### config.mk
export PLATFORM = ihp-sg13g2
export DESIGN_NAME = multi_cycle_ctrl_flat
export DESIGN_NICKNAME = d
export VERILOG_FILES = /design/src/rtl/multi_cycle_pkg.sv /design/src/rtl/multi_cycle_ctrl_if.sv /design/src/rtl/multi_cycle_ctrl_instr_class_dec.sv /design/src/rtl/multi_cycle_ctrl.sv /design/src/flat_wrapper.sv
export SDC_FILE = /design/constraint.sdc
export NUM_CORES = 1
export LEC_CHECK = 0
export ABC_AREA = 1
export BUFFER_PORTS_ARGS = -buffer_cell sg13g2_buf_2
export CORE_AREA = 18 18 81 84
export CTS_CLUSTER_SIZE = 6
export DETAILED_ROUTE_END_ITERATION = 16
export DIE_AREA = 0 0 99 102
export PLACE_DENSITY = 0.62
export SYNTH_ARGS = -nofsm -noshare
export SYNTH_HDL_FRONTEND = slang
export SYNTH_SLANG_ARGS = --single-unit
### constraint.sdc
create_clock -name clk -period 1.4 [get_ports clk]
set_input_delay 0.07 -clock clk [delete_from_list [all_inputs] [get_ports clk]]
set_output_delay 0.07 -clock clk [all_outputs]
set_load 0.01 [all_outputs]
### src/rtl/multi_cycle_pkg.sv
// Shared encodings for the multi-cycle MIPS-style controller: FSM states,
// ALU operation codes, datapath mux selects, opcode/funct values and instruction classes.
package multi_cycle_pkg;

  localparam logic [2:0] S_IF  = 3'd0;
  localparam logic [2:0] S_ID  = 3'd1;
  localparam logic [2:0] S_EX  = 3'd2;
  localparam logic [2:0] S_MEM = 3'd3;
  localparam logic [2:0] S_WB  = 3'd4;

  localparam logic [2:0] ALU_ADD   = 3'b000;
  localparam logic [2:0] ALU_SUB   = 3'b001;
  localparam logic [2:0] ALU_FUNCT = 3'b010;
  localparam logic [2:0] ALU_AND   = 3'b011;
  localparam logic [2:0] ALU_SLT   = 3'b100;
  localparam logic [2:0] ALU_LUI   = 3'b101;

  localparam logic [1:0] SRCA_PC    = 2'd0;
  localparam logic [1:0] SRCA_RS    = 2'd1;
  localparam logic [1:0] SRCA_SHAMT = 2'd2;

  localparam logic [1:0] SRCB_RT     = 2'd0;
  localparam logic [1:0] SRCB_FOUR   = 2'd1;
  localparam logic [1:0] SRCB_IMM    = 2'd2;
  localparam logic [1:0] SRCB_IMM_SH = 2'd3;

  localparam logic [1:0] PCSRC_ALU    = 2'd0;
  localparam logic [1:0] PCSRC_ALUOUT = 2'd1;
  localparam logic [1:0] PCSRC_JUMP   = 2'd2;
  localparam logic [1:0] PCSRC_RS     = 2'd3;

  localparam logic [1:0] REGDST_RT = 2'd0;
  localparam logic [1:0] REGDST_RD = 2'd1;
  localparam logic [1:0] REGDST_RA = 2'd2;

  localparam logic [1:0] M2R_ALUOUT = 2'd0;
  localparam logic [1:0] M2R_MDR    = 2'd1;
  localparam logic [1:0] M2R_PC     = 2'd2;

  localparam logic [5:0] OP_RTYPE = 6'h00;
  localparam logic [5:0] OP_J     = 6'h02;
  localparam logic [5:0] OP_JAL   = 6'h03;
  localparam logic [5:0] OP_BEQ   = 6'h04;
  localparam logic [5:0] OP_ADDI  = 6'h08;
  localparam logic [5:0] OP_ADDIU = 6'h09;
  localparam logic [5:0] OP_SLTI  = 6'h0a;
  localparam logic [5:0] OP_SLTIU = 6'h0b;
  localparam logic [5:0] OP_ANDI  = 6'h0c;
  localparam logic [5:0] OP_LUI   = 6'h0f;
  localparam logic [5:0] OP_LW    = 6'h23;
  localparam logic [5:0] OP_SW    = 6'h2b;

  localparam logic [5:0] FN_SLL  = 6'h00;
  localparam logic [5:0] FN_SRL  = 6'h02;
  localparam logic [5:0] FN_SRA  = 6'h03;
  localparam logic [5:0] FN_JR   = 6'h08;
  localparam logic [5:0] FN_JALR = 6'h09;
  localparam logic [5:0] FN_ADD  = 6'h20;
  localparam logic [5:0] FN_ADDU = 6'h21;
  localparam logic [5:0] FN_SUB  = 6'h22;
  localparam logic [5:0] FN_SUBU = 6'h23;
  localparam logic [5:0] FN_AND  = 6'h24;
  localparam logic [5:0] FN_OR   = 6'h25;
  localparam logic [5:0] FN_XOR  = 6'h26;
  localparam logic [5:0] FN_NOR  = 6'h27;
  localparam logic [5:0] FN_SLT  = 6'h2a;
  localparam logic [5:0] FN_SLTU = 6'h2b;

  typedef enum logic [3:0] {
    CLS_R, CLS_SHIFT, CLS_LW, CLS_SW, CLS_BEQ, CLS_J,
    CLS_JAL, CLS_JR, CLS_JALR, CLS_IALU, CLS_ILLEGAL
  } instr_class_e;

  typedef struct packed {
    logic       pc_write;
    logic       pc_write_cond;
    logic       ir_write;
    logic       reg_write;
    logic       mem_read;
    logic       mem_write;
    logic       illegal;
    logic       iord;
    logic [1:0] reg_dst;
    logic [1:0] mem_to_reg;
    logic [1:0] alu_src_a;
    logic [1:0] alu_src_b;
    logic [1:0] pc_source;
    logic [2:0] alu_op;
  } ctrl_t;

  function automatic logic [2:0] ialu_alu_op(input logic [5:0] opcode);
    case (opcode)
      OP_ANDI:           return ALU_AND;
      OP_SLTI, OP_SLTIU: return ALU_SLT;
      OP_LUI:            return ALU_LUI;
      default:           return ALU_ADD;
    endcase
  endfunction

endpackage

### src/rtl/multi_cycle_ctrl_if.sv
// Controller <-> datapath bundle: instruction fields and memory handshake in,
// write strobes and mux selects out. master = controller, slave = datapath.
interface multi_cycle_ctrl_if;
  logic [5:0] OpCode;
  logic [5:0] Funct;
  logic       mem_ready;
  logic       PCWrite;
  logic       PCWriteCond;
  logic       IRWrite;
  logic       RegWrite;
  logic       MemRead;
  logic       MemWrite;
  logic       IorD;
  logic [1:0] RegDst;
  logic [1:0] MemtoReg;
  logic [1:0] ALUSrcA;
  logic [1:0] ALUSrcB;
  logic [1:0] PCSource;
  logic [2:0] ALUOp;
  logic [2:0] state;
  logic       illegal;

  modport master (
    input  OpCode, Funct, mem_ready,
    output PCWrite, PCWriteCond, IRWrite, RegWrite, MemRead, MemWrite, IorD,
           RegDst, MemtoReg, ALUSrcA, ALUSrcB, PCSource, ALUOp, state, illegal
  );

  modport slave (
    output OpCode, Funct, mem_ready,
    input  PCWrite, PCWriteCond, IRWrite, RegWrite, MemRead, MemWrite, IorD,
           RegDst, MemtoReg, ALUSrcA, ALUSrcB, PCSource, ALUOp, state, illegal
  );
endinterface

### src/rtl/multi_cycle_ctrl_instr_class_dec.sv
// Maps OpCode/Funct onto the instruction class the controller sequences by;
// anything not listed is CLS_ILLEGAL.
module instr_class_dec
  import multi_cycle_pkg::*;
(
  input  logic [5:0]   OpCode,
  input  logic [5:0]   Funct,
  output instr_class_e cls
);

  always_comb begin
    cls = CLS_ILLEGAL;
    case (OpCode)
      OP_RTYPE: begin
        case (Funct)
          FN_SLL, FN_SRL, FN_SRA: cls = CLS_SHIFT;
          FN_JR:                  cls = CLS_JR;
          FN_JALR:                cls = CLS_JALR;
          FN_ADD, FN_ADDU, FN_SUB, FN_SUBU, FN_AND, FN_OR,
          FN_XOR, FN_NOR, FN_SLT, FN_SLTU: cls = CLS_R;
          default:                cls = CLS_ILLEGAL;
        endcase
      end
      OP_J:   cls = CLS_J;
      OP_JAL: cls = CLS_JAL;
      OP_BEQ: cls = CLS_BEQ;
      OP_LW:  cls = CLS_LW;
      OP_SW:  cls = CLS_SW;
      OP_ADDI, OP_ADDIU, OP_SLTI, OP_SLTIU, OP_ANDI, OP_LUI: cls = CLS_IALU;
      default: cls = CLS_ILLEGAL;
    endcase
  end

endmodule

### src/rtl/multi_cycle_ctrl.sv
// Multi-cycle controller FSM (IF/ID/EX/MEM/WB), outputs decoded from state and class.
// Define MULTI_CYCLE_MEM_WAIT_EN to stall IF and MEM until mem_ready.
module multi_cycle_ctrl
  import multi_cycle_pkg::*;
(
  input  logic                clk,
  input  logic                reset,
  multi_cycle_ctrl_if.master  bus
);

  logic [2:0]   state_q;
  logic [2:0]   state_nxt;
  instr_class_e cls;
  ctrl_t        c;
  logic         mem_done;

  instr_class_dec u_dec (
    .OpCode (bus.OpCode),
    .Funct  (bus.Funct),
    .cls    (cls)
  );

`ifdef MULTI_CYCLE_MEM_WAIT_EN
  assign mem_done = bus.mem_ready;
`else
  assign mem_done = 1'b1;
`endif

  always_comb begin
    c         = '0;
    state_nxt = S_IF;
    case (state_q)
      S_IF: begin
        c.mem_read  = 1'b1;
        c.alu_src_b = SRCB_FOUR;
        // Architectural writes only land in the cycle the fetch completes.
        c.ir_write  = mem_done;
        c.pc_write  = mem_done;
        state_nxt   = mem_done ? S_ID : S_IF;
      end
      S_ID: begin
        c.alu_src_b = SRCB_IMM_SH;
        state_nxt   = S_EX;
        case (cls)
          CLS_J: begin
            c.pc_write = 1'b1; c.pc_source = PCSRC_JUMP; state_nxt = S_IF;
          end
          CLS_JAL: begin
            c.pc_write  = 1'b1; c.pc_source  = PCSRC_JUMP;
            c.reg_write = 1'b1; c.reg_dst    = REGDST_RA; c.mem_to_reg = M2R_PC;
            state_nxt   = S_IF;
          end
          CLS_JR: begin
            c.pc_write = 1'b1; c.pc_source = PCSRC_RS; state_nxt = S_IF;
          end
          CLS_JALR: begin
            c.pc_write  = 1'b1; c.pc_source  = PCSRC_RS;
            c.reg_write = 1'b1; c.reg_dst    = REGDST_RD; c.mem_to_reg = M2R_PC;
            state_nxt   = S_IF;
          end
          CLS_ILLEGAL: begin
            c.illegal = 1'b1; state_nxt = S_IF;
          end
          default: ;
        endcase
      end
      S_EX: begin
        state_nxt = S_WB;
        case (cls)
          CLS_R:     begin c.alu_src_a = SRCA_RS;    c.alu_op = ALU_FUNCT; end
          CLS_SHIFT: begin c.alu_src_a = SRCA_SHAMT; c.alu_op = ALU_FUNCT; end
          CLS_LW, CLS_SW: begin
            c.alu_src_a = SRCA_RS; c.alu_src_b = SRCB_IMM; state_nxt = S_MEM;
          end
          CLS_BEQ: begin
            c.alu_src_a     = SRCA_RS;  c.alu_op    = ALU_SUB;
            c.pc_write_cond = 1'b1;     c.pc_source = PCSRC_ALUOUT;
            state_nxt       = S_IF;
          end
          CLS_IALU: begin
            c.alu_src_a = SRCA_RS; c.alu_src_b = SRCB_IMM;
            c.alu_op    = ialu_alu_op(bus.OpCode);
          end
          default: state_nxt = S_IF;
        endcase
      end
      S_MEM: begin
        c.iord      = 1'b1;
        c.mem_read  = (cls == CLS_LW);
        c.mem_write = (cls == CLS_SW);
        if (!mem_done)          state_nxt = S_MEM;
        else if (cls == CLS_LW) state_nxt = S_WB;
        else                    state_nxt = S_IF;
      end
      S_WB: begin
        c.reg_write = 1'b1;
        case (cls)
          CLS_R, CLS_SHIFT: c.reg_dst    = REGDST_RD;
          CLS_LW:           c.mem_to_reg = M2R_MDR;
          default: ;
        endcase
      end
      default: state_nxt = S_IF;
    endcase
    // Reset silences every strobe at once, even mid-wait.
    if (reset) c = '0;
  end

  always_ff @(posedge clk) begin
    if (reset) state_q <= S_IF;
    else       state_q <= state_nxt;
  end

  assign bus.PCWrite     = c.pc_write;
  assign bus.PCWriteCond = c.pc_write_cond;
  assign bus.IRWrite     = c.ir_write;
  assign bus.RegWrite    = c.reg_write;
  assign bus.MemRead     = c.mem_read;
  assign bus.MemWrite    = c.mem_write;
  assign bus.IorD        = c.iord;
  assign bus.RegDst      = c.reg_dst;
  assign bus.MemtoReg    = c.mem_to_reg;
  assign bus.ALUSrcA     = c.alu_src_a;
  assign bus.ALUSrcB     = c.alu_src_b;
  assign bus.PCSource    = c.pc_source;
  assign bus.ALUOp       = c.alu_op;
  assign bus.illegal     = c.illegal;
  assign bus.state       = state_q;

endmodule
### src/flat_wrapper.sv
// flat-port wrapper written by rule: the top's interface ports become plain ports
module multi_cycle_ctrl_flat import multi_cycle_pkg::*;
  (clk, reset, bus_OpCode, bus_Funct, bus_mem_ready, bus_PCWrite, bus_PCWriteCond, bus_IRWrite, bus_RegWrite, bus_MemRead, bus_MemWrite, bus_IorD, bus_RegDst, bus_MemtoReg, bus_ALUSrcA, bus_ALUSrcB, bus_PCSource, bus_ALUOp, bus_state, bus_illegal);
  multi_cycle_ctrl_if bus_i ();
  input  logic clk;
  input  logic reset;
  input wire logic [$bits(bus_i.OpCode)-1:0] bus_OpCode;
  input wire logic [$bits(bus_i.Funct)-1:0] bus_Funct;
  input wire logic [$bits(bus_i.mem_ready)-1:0] bus_mem_ready;
  output wire logic [$bits(bus_i.PCWrite)-1:0] bus_PCWrite;
  output wire logic [$bits(bus_i.PCWriteCond)-1:0] bus_PCWriteCond;
  output wire logic [$bits(bus_i.IRWrite)-1:0] bus_IRWrite;
  output wire logic [$bits(bus_i.RegWrite)-1:0] bus_RegWrite;
  output wire logic [$bits(bus_i.MemRead)-1:0] bus_MemRead;
  output wire logic [$bits(bus_i.MemWrite)-1:0] bus_MemWrite;
  output wire logic [$bits(bus_i.IorD)-1:0] bus_IorD;
  output wire logic [$bits(bus_i.RegDst)-1:0] bus_RegDst;
  output wire logic [$bits(bus_i.MemtoReg)-1:0] bus_MemtoReg;
  output wire logic [$bits(bus_i.ALUSrcA)-1:0] bus_ALUSrcA;
  output wire logic [$bits(bus_i.ALUSrcB)-1:0] bus_ALUSrcB;
  output wire logic [$bits(bus_i.PCSource)-1:0] bus_PCSource;
  output wire logic [$bits(bus_i.ALUOp)-1:0] bus_ALUOp;
  output wire logic [$bits(bus_i.state)-1:0] bus_state;
  output wire logic [$bits(bus_i.illegal)-1:0] bus_illegal;
  assign bus_i.OpCode = bus_OpCode;
  assign bus_i.Funct = bus_Funct;
  assign bus_i.mem_ready = bus_mem_ready;
  assign bus_PCWrite = bus_i.PCWrite;
  assign bus_PCWriteCond = bus_i.PCWriteCond;
  assign bus_IRWrite = bus_i.IRWrite;
  assign bus_RegWrite = bus_i.RegWrite;
  assign bus_MemRead = bus_i.MemRead;
  assign bus_MemWrite = bus_i.MemWrite;
  assign bus_IorD = bus_i.IorD;
  assign bus_RegDst = bus_i.RegDst;
  assign bus_MemtoReg = bus_i.MemtoReg;
  assign bus_ALUSrcA = bus_i.ALUSrcA;
  assign bus_ALUSrcB = bus_i.ALUSrcB;
  assign bus_PCSource = bus_i.PCSource;
  assign bus_ALUOp = bus_i.ALUOp;
  assign bus_state = bus_i.state;
  assign bus_illegal = bus_i.illegal;
  multi_cycle_ctrl u_core (.clk(clk), .reset(reset), .bus(bus_i));
endmodule
==> summary.md, run 1 <==
| Metric | Value |
|---|---|
| Global placement routability congestion | `0.543` |
| Unique masters post-synth | `21` |
| Clk_skew | `0.00273 ns` |
| Final Critical Period | `1.26 ns` |
| Root buffer cell | `buf_2` |
| Max-cap violations | `0` |
| Num rows | `17` |
| Hold Violations, Final | `0` |
| Number of fill cells | `306` |
| Cell taking the most area after synthesis | `nand2_1` |
| Well-tap cell count | `0` |
| Worst setup SP type | `register` |
| Critical path class | `reg2out` |
| Top Ports | `39` |
| Fmax | `0.792 GHz` |
| Routed WL | `3.14 mm` |
| Setup-failing EPs final | `0` |
| Max stage delay on crit path | `0.21 ns` |
| Cts hold-fix bufs | `0` |
| Diode count | `0` |
| Synth top area share | `14.5%` |
| Synth cell count leaders | `23 x nand2_1, 18 x inv_1, 17 x nor2_1` |
| Power Dens Cells | `194 nW/µm²` |
| Core ar. | `4010 µm²` |
| Max clock buf depth | `2` |
| Number of flip-flops under the largest register name | `3` |
| Crit path depth | `8` |
| Count leader, synth | `nand2_1` |
| Syn Area/Cell | `9.31 µm²` |
| Worst Setup EP | `bus_RegDst[0]` |
| Worst slew pin tran | `0.240 ns` |
| WL/cell | `18.8 µm` |
| Remaining DRCs | `0` |
| R2r setup slk | `0.42 ns` |
| Yosys warns | `1` |
| Die area | `10100 µm²` |
| Number of global-route vias before repair | `879` |
| Top cells by area, synth | `nand2_1 14%, dfrbpq_1 13%, nor2_1 11%` |
| Largest net degree at the start of global routing | `9` |
| FF-to-FF End | `u_core.bus.state[0]$_SDFF_PP0_` |
| Setup TNS | `0 ns` |
| Internal Power | `205 µW` |
| Status | `finished, final reports clean` |
| Setup crit end kind | `output port` |
| Seq cells post-synth | `3` |
| Layout area overhead | `33.5%` |
| Worst Reg2Reg Path Length in Cells | `5` |
| Clock Latency Late Sink | `0.14 ns` |
| Total power | `298 µW` |
| Primary FF master, synth | `dfrbpq_1` |
| Vias | `848` |
| Synth Cell Area | `1150 µm²` |
| Die Y | `102 µm` |
| Antenna violations before repair | `0` |
| CP Max Fanout | `6` |
| RR Startpoint | `u_core.bus.state[1]$_SDFF_PP0_` |
| Max-fanout violation count | `0` |
| PortBufs | `37` |
| Clock power share | `25.0%` |
| Initial core utilization | `28.8%` |
| Combinational fraction of design power | `33.8%` |
| Worst endpoint data arrival time | `1.19 ns` |
| LEAKAGE | `0.156 µW` |
| Die W | `99 µm` |
| Routed vias/inst | `5.08` |
| First-pass GRT wire length | `5.09 mm` |
| GRT Overall Usage | `4.43%` |
| P_sw | `92.6 µW` |
| Hpwl dp | `2.76 mm` |
| Max-slew violations | `0` |
| Synthesized instance count | `124` |
| Switching portion of total power | `31.1%` |
| Delay-heaviest family, CP | `simple AND/OR/NAND/NOR gates` |
| Slowest library cell on the worst path | `dfrbpq_1` |
| DRT Pass-1 Iters | `4` |
| Clk sinks | `3` |
| Post-layout nets | `183` |
| RSZ-0062 raised after global routing | `false` |
| Crit-path cells | `nor2_1 -> inv_1 -> nor2_1 -> nand2_2 -> nor3_1 -> nand2_2 -> o21ai_1 -> buf_2` |
| CTS tree | `built` |
| Grt ovf | `0` |
| Final ANT Viol Nets | `0` |
| Worst path bufs/invs | `2` |
| CP startpoint | `u_core.bus.state[2]$_SDFF_PP0_` |
| Num CTS Buffers | `3` |
| CP required | `1.33 ns` |
| H-tree levels | `1` |
| Share of layout cells above drive strength 1 | `37.1%` |
| Iteration-0 DRC Markers | `35` |
| Slew HR | `90.4%` |
| Sequential Power Share | `41.3%` |
| Seq/Total Area, Yosys | `12.7%` |
| Fin crit share | `90.2%` |
| Clk pin slew, worst setup/hold paths | `0.03 ns` |
| Hold Path Class | `in2reg` |
| Maximum VDD drop | `1.29 mV` |
[worst min-delay path by stage]
stage	start	end	slack (ns)	cells past startpoint
global placement	reset	u_core.bus.state[2]$_SDFF_PP0_	0.29	4
floorplan	bus_OpCode[3]	bus_MemtoReg[0]	0.18	1
CTS	reset	u_core.bus.state[2]$_SDFF_PP0_	0.15	4
global route	reset	u_core.bus.state[2]$_SDFF_PP0_	0.16	4
detailed placement	reset	u_core.bus.state[2]$_SDFF_PP0_	0.30	4
finish	reset	u_core.bus.state[2]$_SDFF_PP0_	0.15	4
[what timing repair did]
action / CTS / global route
gates resized for setup: 0 / 1
setup endpoints to repair: 0 / 4
setup buffers: 0 / 0
[kinds of logic after synthesis]
kind of cell	count (synthesis)	share of synthesized area [%]
flops	3	12.7
compound gates	7	5.97
buf+inv	21	10.7
other cells	1	0.629
simple gates	92	70.0
[metrics by stage]
stage	utilization (%)	worst slack, ns	hold WS [ns]	cell area [µm²]	std cells
floorplan	-	0.409	0.179	1170	126
global placement	37.5	0.283	0.289	1500	163
detailed placement	37.5	0.257	0.296	1500	163
CTS	38.3	0.106	0.147	1540	167
global route	38.4	0.0233	0.158	1540	167
finish	38.4	0.138	0.152	1540	167
[placed cells by master, fill, tap and decap left out]
master / netlist / final
o21ai_1: 4 / 4
a21oi_2: 1 / 1
nand2_1: 23 / 22
nor2b_2: 1 / 1
nand3_1: 12 / 12
a21oi_1: 2 / 2
tiehi: 1 / 3
nor2b_1: 2 / 2
nor2_1: 17 / 17
inv_4: 1 / 1
nand4_1: 3 / 3
nand2b_2: 1 / 1
buf_2: 0 / 40
nand2b_1: 6 / 6
inv_1: 18 / 19
nand2_2: 7 / 8
inv_2: 2 / 2
dfrbpq_1: 3 / 3
and2_1: 2 / 2
nor3_1: 9 / 9
nand3b_1: 1 / 1
nor2_2: 8 / 8
[final cells by class]
type / instances / area (µm²) / area share [%]
multi-input cells: 99 / 880 / 57.1
repair buffers: 37 / 336 / 21.8
flip-flops and latches: 3 / 147 / 9.54
inverters: 21 / 123 / 8.01
clock buffers: 3 / 27.2 / 1.77
tie cells: 3 / 21.8 / 1.41
clock inverters: 1 / 5.44 / 0.353
[power by group through the flow]
stage	Sequential (µW)	Combinational (µW)	Clock (µW)
2_1_floorplan	124	55.5	0
3_3_place_gp	124	98.5	0
3_5_place_dp	124	100	0
4_1_cts	123	101	75.8
5_1_grt	123	113	83.3
6_report	123	101	74.4
[layer usage]
layer	share of wire (%)	vias up	routed length [µm]	GRT usage [%]
Metal2	52	370	1640	10.8
Metal1	-	472	-	-
Metal3	47	6	1480	7.28
Metal4	0.38	0	12	0
Metal5	0	-	0	0
[worst reg2reg max path, stage by stage, from the launching register on]
cell      delay [ns]
dfrbpq_1        0.21
inv_1           0.06
nor3_1          0.15
nand2_1         0.25
nand2b_1        0.16
nand2_1         0.04
Note: power is estimated with default switching activity, not from simulation.
==> run 2, diff against run 1 <==
- ABC_AREA: 1 -> 0
- PLACE_DENSITY: 0.62 -> 0.68
==> summary.md, run 2 <==
| Metric | Value |
|---|---|
| Vias | `1019 (was 848)` |
| Commonest non-fill, non-tap cells in the layout | `40 x buf_2, 14 x inv_1, 13 x o21ai_1, 13 x a21oi_1, 13 x nand2_1 (was 40 x buf_2, 22 x nand2_1, 19 x inv_1)` |
| Fin crit share | `87.8% (was 90.2%)` |
| Yosys warns | `1 (unchanged)` |
| Seq cells post-synth | `3 (unchanged)` |
| Max-cap violations | `0 (unchanged)` |
| Antenna violations before repair | `0 (unchanged)` |
| Synthesized instance count | `131 (was 124)` |
| Primary FF master, synth | `dfrbpq_1 (unchanged)` |
| Max clock buf depth | `2 (unchanged)` |
| Top cells by area, synth | `dfrbpq_1 11%, a21oi_1 8.6%, o21ai_1 8.6% (was nand2_1 14%, dfrbpq_1 13%, nor2_1 11%)` |
| DRT Pass-1 Iters | `4 (unchanged)` |
| Largest net degree at the start of global routing | `9 (unchanged)` |
| GRT Overall Usage | `5.29% (was 4.43%)` |
| Die area | `10100 µm² (unchanged)` |
| Clk sinks | `3 (unchanged)` |
| Routed WL | `3.88 mm (was 3.14 mm)` |
| Number of fill cells | `279 (was 306)` |
| Synth cell count leaders | `13 x a21oi_1, 13 x inv_1, 13 x nand2_1, 13 x o21ai_1, 11 x nor2_1 (was 23 x nand2_1, 18 x inv_1, 17 x nor2_1)` |
| Hpwl dp | `3.31 mm (was 2.76 mm)` |
| Worst endpoint data arrival time | `1.16 ns (was 1.19 ns)` |
| CP Max Fanout | `8 (was 6)` |
| Well-tap cell count | `0 (unchanged)` |
| Synth top area share | `10.7% (was 14.5%)` |
| Layout area overhead | `24.3% (was 33.5%)` |
| WL/cell | `22.2 µm (was 18.8 µm)` |
| Slew HR | `91.0% (was 90.4%)` |
| Clk_skew | `0.000202 ns (was 0.00273 ns)` |
| Initial core utilization | `34.2% (was 28.8%)` |
| Core ar. | `4010 µm² (unchanged)` |
| H-tree levels | `1 (unchanged)` |
| Routed vias/inst | `5.82 (was 5.08)` |
| Setup TNS | `0 ns (unchanged)` |
| Post-layout nets | `191 (was 183)` |
| Worst Reg2Reg Path Length in Cells | `5 (unchanged)` |
| Hold Path Class | `in2reg (unchanged)` |
| Post-CTS setup buffers | `0 (unchanged)` |
| Die Y | `102 µm (unchanged)` |
| Cell taking the most area after synthesis | `dfrbpq_1 (was nand2_1)` |
| Max-fanout violation count | `0 (unchanged)` |
| Fmax | `0.813 GHz (was 0.792 GHz)` |
| Num CTS Buffers | `3 (unchanged)` |
| LEAKAGE | `0.148 µW (was 0.156 µW)` |
| Commonest non-fill, non-tap cell in the layout | `buf_2 (unchanged)` |
| Die W | `99 µm (unchanged)` |
| Power Dens Cells | `183 nW/µm² (was 194 nW/µm²)` |
| CTS tree | `built (unchanged)` |
| Seq/Total Area, Yosys | `10.7% (was 12.7%)` |
| Setup crit end kind | `output port (unchanged)` |
| Root buffer cell | `buf_2 (unchanged)` |
| DP Worst Slack | `0.182 ns (was 0.257 ns)` |
| Remaining DRCs | `0 (unchanged)` |
| RSZ-0062 raised after global routing | `false (unchanged)` |
| Hold path cells | `4 (unchanged)` |
| Final Non-Filler Cells | `175 (was 167)` |
| Critical path class | `in2out (was reg2out)` |
| Worst slew pin tran | `0.226 ns (was 0.240 ns)` |
| Cts hold-fix bufs | `0 (unchanged)` |
| Setup-failing EPs final | `0 (unchanged)` |
| First-pass GRT wire length | `6.00 mm (was 5.09 mm)` |
| FF/Latch Area | `147 µm² (unchanged)` |
| Number of flip-flops under the largest register name | `3 (unchanged)` |
| Number of global-route vias before repair | `977 (was 879)` |
| Final Critical Period | `1.23 ns (was 1.26 ns)` |
| Footprint of the multi-input gates | `1050 µm² (was 880 µm²)` |
| Unique masters post-synth | `29 (was 21)` |
| Syn Area/Cell | `10.5 µm² (was 9.31 µm²)` |
| Synth Cell Area | `1370 µm² (was 1150 µm²)` |
| Maximum VDD drop | `2.01 mV (was 1.29 mV)` |
| Grt ovf | `0 (unchanged)` |
| Clock Latency Late Sink | `0.14 ns (about the same)` |
| Max-slew violations | `0 (unchanged)` |
| Share of layout cells above drive strength 1 | `26.3% (was 37.1%)` |
| Worst setup SP type | `input pin (was register)` |
| Status | `finished, final reports clean (unchanged)` |
| Top Ports | `39 (unchanged)` |
| PortBufs | `37 (unchanged)` |
| Iteration-0 DRC Markers | `81 (was 35)` |
| Cts repair resizes | `0 (unchanged)` |
| Fin util | `42.5% (was 38.4%)` |
| Diode count | `0 (unchanged)` |
| Final ANT Viol Nets | `0 (unchanged)` |
| Placed Cells | `171 (was 163)` |
| CP required | `1.33 ns (about the same)` |
| Num rows | `17 (unchanged)` |
| Hold Violations, Final | `0 (unchanged)` |
| Clk pin slew, worst setup/hold paths | `0.03 ns (about the same)` |
| Final worst slack | `0.170 ns (was 0.138 ns)` |
| Global placement routability congestion | `0.523 (was 0.543)` |
## run 2: logic make-up (layout without fill, tap and decap cells)
group                     Yosys count  count (layout)  synth area share, %
and+or+nand+nor                    70              70                 46.4
AOI/OAI and AO/OA                  37              37                 28.0
buffers and inverters              18              60                 11.9
DFF                                 3               3                 10.7
other                               1               3                0.529
xor gates and xnor gates            1               1                 1.06
muxes                               1               1                 1.32
## run 2: area by class of cell
type / count / share of cell area, %
Tie cell: 3 / 1.28
Sequential cell: 3 / 8.62
Inverter: 13 / 4.15
Clock buffer: 3 / 1.60
Clock inverter: 1 / 0.319
Multi-Input combinational cell: 109 / 61.8
Timing Repair Buffer: 43 / 22.2
## run 2: through the flow
| stage | hold slack, ns | area, µm² | power, µW |
|---|---|---|---|
| 2_1_floorplan | 0.198 | 1390 | 199 |
| 3_3_place_gp | 0.297 | 1670 | 236 |
| 3_5_place_dp | 0.312 | 1670 | 238 |
| 4_1_cts | 0.176 | 1710 | 311 |
| 5_1_grt | 0.183 | 1710 | 333 |
| 6_report | 0.173 | 1710 | 313 |
## run 2: path summary, 6_finish.rpt
kind         slack [ns]                            from                              to
max                0.17                   bus_OpCode[5]                 bus_PCSource[0]
min                0.17                           reset  u_core.bus.state[2]$_SDFF_PP0_
min reg2reg        0.36  u_core.bus.state[1]$_SDFF_PP0_  u_core.bus.state[2]$_SDFF_PP0_
max reg2reg        0.51  u_core.bus.state[2]$_SDFF_PP0_  u_core.bus.state[1]$_SDFF_PP0_
## run 2: report_power, final
| group | internal (µW) | total (µW) | switching (µW) |
|---|---|---|---|
| Sequential | 119 | 122 | 2.89 |
| Clock | 43.9 | 73.8 | 29.8 |
| Combinational | 46.3 | 116 | 70.1 |
| Total | 210 | 313 | 103 |
## run 2: critical path: stages
cell and delay [ns]:
buf_2 0.10, nor4_2 0.25, nand4_1 0.20, a221oi_1 0.22, a21o_1 0.15, a21o_1 0.10
buf_2 0.08
## run 2: routing by layer
layer / vias to the layer above / track usage (%) / routed length [µm]
Metal1: 542 / - / -
Metal2: 461 / 13.8 / 2120
Metal4: 0 / 0 / 64
Metal5: - / 0 / 0
Metal3: 16 / 7.92 / 1700
==> run 3, diff against run 2 <==
- clock period: 1.4 -> 1.5 ns (I/O delays scaled with it)
==> summary.md, run 3 (same netlist as run 2, synthesis figures left out) <==
| Metric | Value |
|---|---|
| Routed WL | `3.86 mm (was 3.88 mm)` |
| Antenna violations before repair | `0 (unchanged)` |
| Clk pin slew, worst setup/hold paths | `0.03 ns (about the same)` |
| CP required | `1.42 ns (was 1.33 ns)` |
| Max stage delay on crit path | `0.21 ns (was 0.25 ns)` |
| First-pass GRT wire length | `6.23 mm (was 6.00 mm)` |
| Hold Violations, Final | `0 (unchanged)` |
| Critical path class | `in2out (unchanged)` |
| Final Critical Period | `1.25 ns` |
| Iteration-0 DRC Markers | `55 (was 81)` |
| Remaining DRCs | `0 (unchanged)` |
| Setup TNS | `0 ns (unchanged)` |
| Metal3 wire length | `1.70 mm (about the same)` |
| Top Ports | `39 (unchanged)` |
| Clock power share | `23.0% (was 23.6%)` |
| Hpwl dp | `3.29 mm (was 3.31 mm)` |
| Max-slew violations | `0 (unchanged)` |
| Power Dens Cells | `170 nW/µm² (was 183 nW/µm²)` |
| Maximum VDD drop | `0.356 mV (was 2.01 mV)` |
| Routed vias/inst | `5.91 (was 5.82)` |
| Sequential Power Share | `39.5% (was 39.1%)` |
| Root buffer cell | `buf_2 (unchanged)` |
| Grt ovf | `0 (unchanged)` |
| Post-CTS setup buffers | `0 (unchanged)` |
| Internal Power | `196 µW (was 210 µW)` |
| DR WL Metal4 | `76 µm (was 64 µm)` |
| Die W | `99 µm (unchanged)` |
| Final ANT Viol Nets | `0 (unchanged)` |
| Num CTS Buffers | `3 (unchanged)` |
| WL/cell | `22.2 µm (about the same)` |
| Hold path cells | `4 (unchanged)` |
| Cts repair resizes | `0 (unchanged)` |
| Slew HR | `90.2% (was 91.0%)` |
| Largest net degree at the start of global routing | `9 (unchanged)` |
| PortBufs | `37 (unchanged)` |
| Core ar. | `4010 µm² (unchanged)` |
| Share of layout cells above drive strength 1 | `26.4% (was 26.3%)` |
| Number of global-route vias before repair | `1056 (was 977)` |
| GRT Overall Usage | `5.38% (was 5.29%)` |
| Worst setup SP type | `input pin (unchanged)` |
| Clk_skew | `0.000794 ns (was 0.000202 ns)` |
| Commonest non-fill, non-tap cells in the layout | `40 x buf_2, 14 x inv_1, 13 x o21ai_1, 13 x a21oi_1, 13 x nand2_1 (unchanged)` |
| Worst path bufs/invs | `4 (was 2)` |
| CP Max Fanout | `8 (unchanged)` |
| Hold Path Class | `in2reg (unchanged)` |
| H-tree levels | `1 (unchanged)` |
| Num rows | `17 (unchanged)` |
| Die Y | `102 µm (unchanged)` |
| Combinational fraction of design power | `37.5% (was 37.3%)` |
| WL Metal2 | `2.09 mm (was 2.12 mm)` |
| Clk sinks | `3 (unchanged)` |
| Layout area overhead | `23.8% (was 24.3%)` |
| Fmax | `0.801 GHz` |
| Number of flip-flops under the largest register name | `3 (unchanged)` |
| Worst Reg2Reg Path Length in Cells | `5 (unchanged)` |
| Crit path depth | `9 (was 7)` |
| Number of fill cells | `308 (was 279)` |
| Global placement routability congestion | `0.527 (was 0.523)` |
| CTS tree | `built (unchanged)` |
| Worst endpoint data arrival time | `1.17 ns (was 1.16 ns)` |
| Clock Latency Late Sink | `0.14 ns (about the same)` |
| Vias | `1029 (was 1019)` |
| Status | `finished, final reports clean (unchanged)` |
| Max-fanout violation count | `0 (unchanged)` |
| Crit-path cells | `buf_2 -> buf_1 -> inv_1 -> nor2_1 -> o21ai_1 -> a21oi_2 -> nand4_1 -> o21ai_1 -> buf_2 (was buf_2 -> nor4_2 -> nand4_1 -> a221oi_1 -> a21o_1 -> a21o_1 -> buf_2)` |
| Placed cell area | `1670 µm² (about the same)` |
| Die area | `10100 µm² (unchanged)` |
| Slowest library cell on the worst path | `nand4_1 (was nor4_2)` |
| Post-layout nets | `190 (was 191)` |
| Commonest non-fill, non-tap cell in the layout | `buf_2 (unchanged)` |
| Max-cap violations | `0 (unchanged)` |
| Setup-failing EPs final | `0 (unchanged)` |
| P_sw | `93.4 µW (was 103 µW)` |
| Max clock buf depth | `2 (unchanged)` |
| Diode count | `0 (unchanged)` |
| Cts hold-fix bufs | `0 (unchanged)` |
| Setup crit end kind | `output port (unchanged)` |
| Initial core utilization | `34.2% (unchanged)` |
| Switching portion of total power | `32.3% (was 32.9%)` |
| Fin crit share | `83.2%` |
| RSZ-0062 raised after global routing | `false (unchanged)` |
| Worst slew pin tran | `0.247 ns (was 0.226 ns)` |
| Well-tap cell count | `0 (unchanged)` |
| Delay-heaviest family, CP | `buffers and inverters (was compound AO/OA/AOI/OAI gates)` |
| Post-route cell area | `1700 µm² (was 1710 µm²)` |
| LEAKAGE | `0.143 µW (was 0.148 µW)` |
| DRT Pass-1 Iters | `4 (unchanged)` |
-- run 3: through the flow --
stage	util, %	setup WS [ns]	total power (µW)	hold WS [ns]	cells
floorplan	-	0.512	185	0.208	133
global placement	41.5	0.276	220	0.302	170
detailed placement	41.5	0.261	222	0.318	170
CTS	42.4	0.259	289	0.184	174
global route	42.4	0.117	308	0.206	174
finish	42.4	0.252	289	0.183	174
-- run 3: cell type report --
class / instances / area (µm²) / share of cell area, %
tie cells: 3 / 21.8 / 1.28
flip-flops and latches: 3 / 147 / 8.65
inverters: 13 / 70.8 / 4.17
repair buffers: 42 / 372 / 21.9
multi-input cells: 109 / 1050 / 62.1
clock buffers: 3 / 27.2 / 1.60
clock inverters: 1 / 5.44 / 0.321
-- run 3: worst paths after layout --
path / start / to / slack [ns]
worst min register to register: u_core.bus.state[1]$_SDFF_PP0_ / u_core.bus.state[2]$_SDFF_PP0_ / 0.37
worst max-delay path: bus_OpCode[2] / bus_PCSource[1] / 0.25
worst min-delay path: reset / u_core.bus.state[2]$_SDFF_PP0_ / 0.18
worst max register to register: u_core.bus.state[2]$_SDFF_PP0_ / u_core.bus.state[1]$_SDFF_PP0_ / 0.60
-- run 3: power groups by stage --
stage / Combinational [µW] / Sequential [µW] / Clock [µW]
final: 108 / 114 / 66.4
after global routing: 122 / 115 / 71.8
after CTS: 108 / 114 / 66.9
after detailed placement: 107 / 115 / 0
after global placement: 105 / 115 / 0
after floorplan: 69.8 / 116 / 0
-- run 3: worst reg2reg max path, stage by stage (launching register included) --
cell and delay (ns):
dfrbpq_1 0.20, nor2_1 0.10, nand2_1 0.09, or2_1 0.20
nand2b_1 0.13, o21ai_1 0.05
-- run 3: metal layers --
layer   global-route usage, %  up-vias  share of wire [%]
Metal1                      -      540                  -
Metal2                   14.2      467                 54
Metal3                   7.95       22                 44
Metal4                      0        0                2.0
Metal5                      0        -                  0
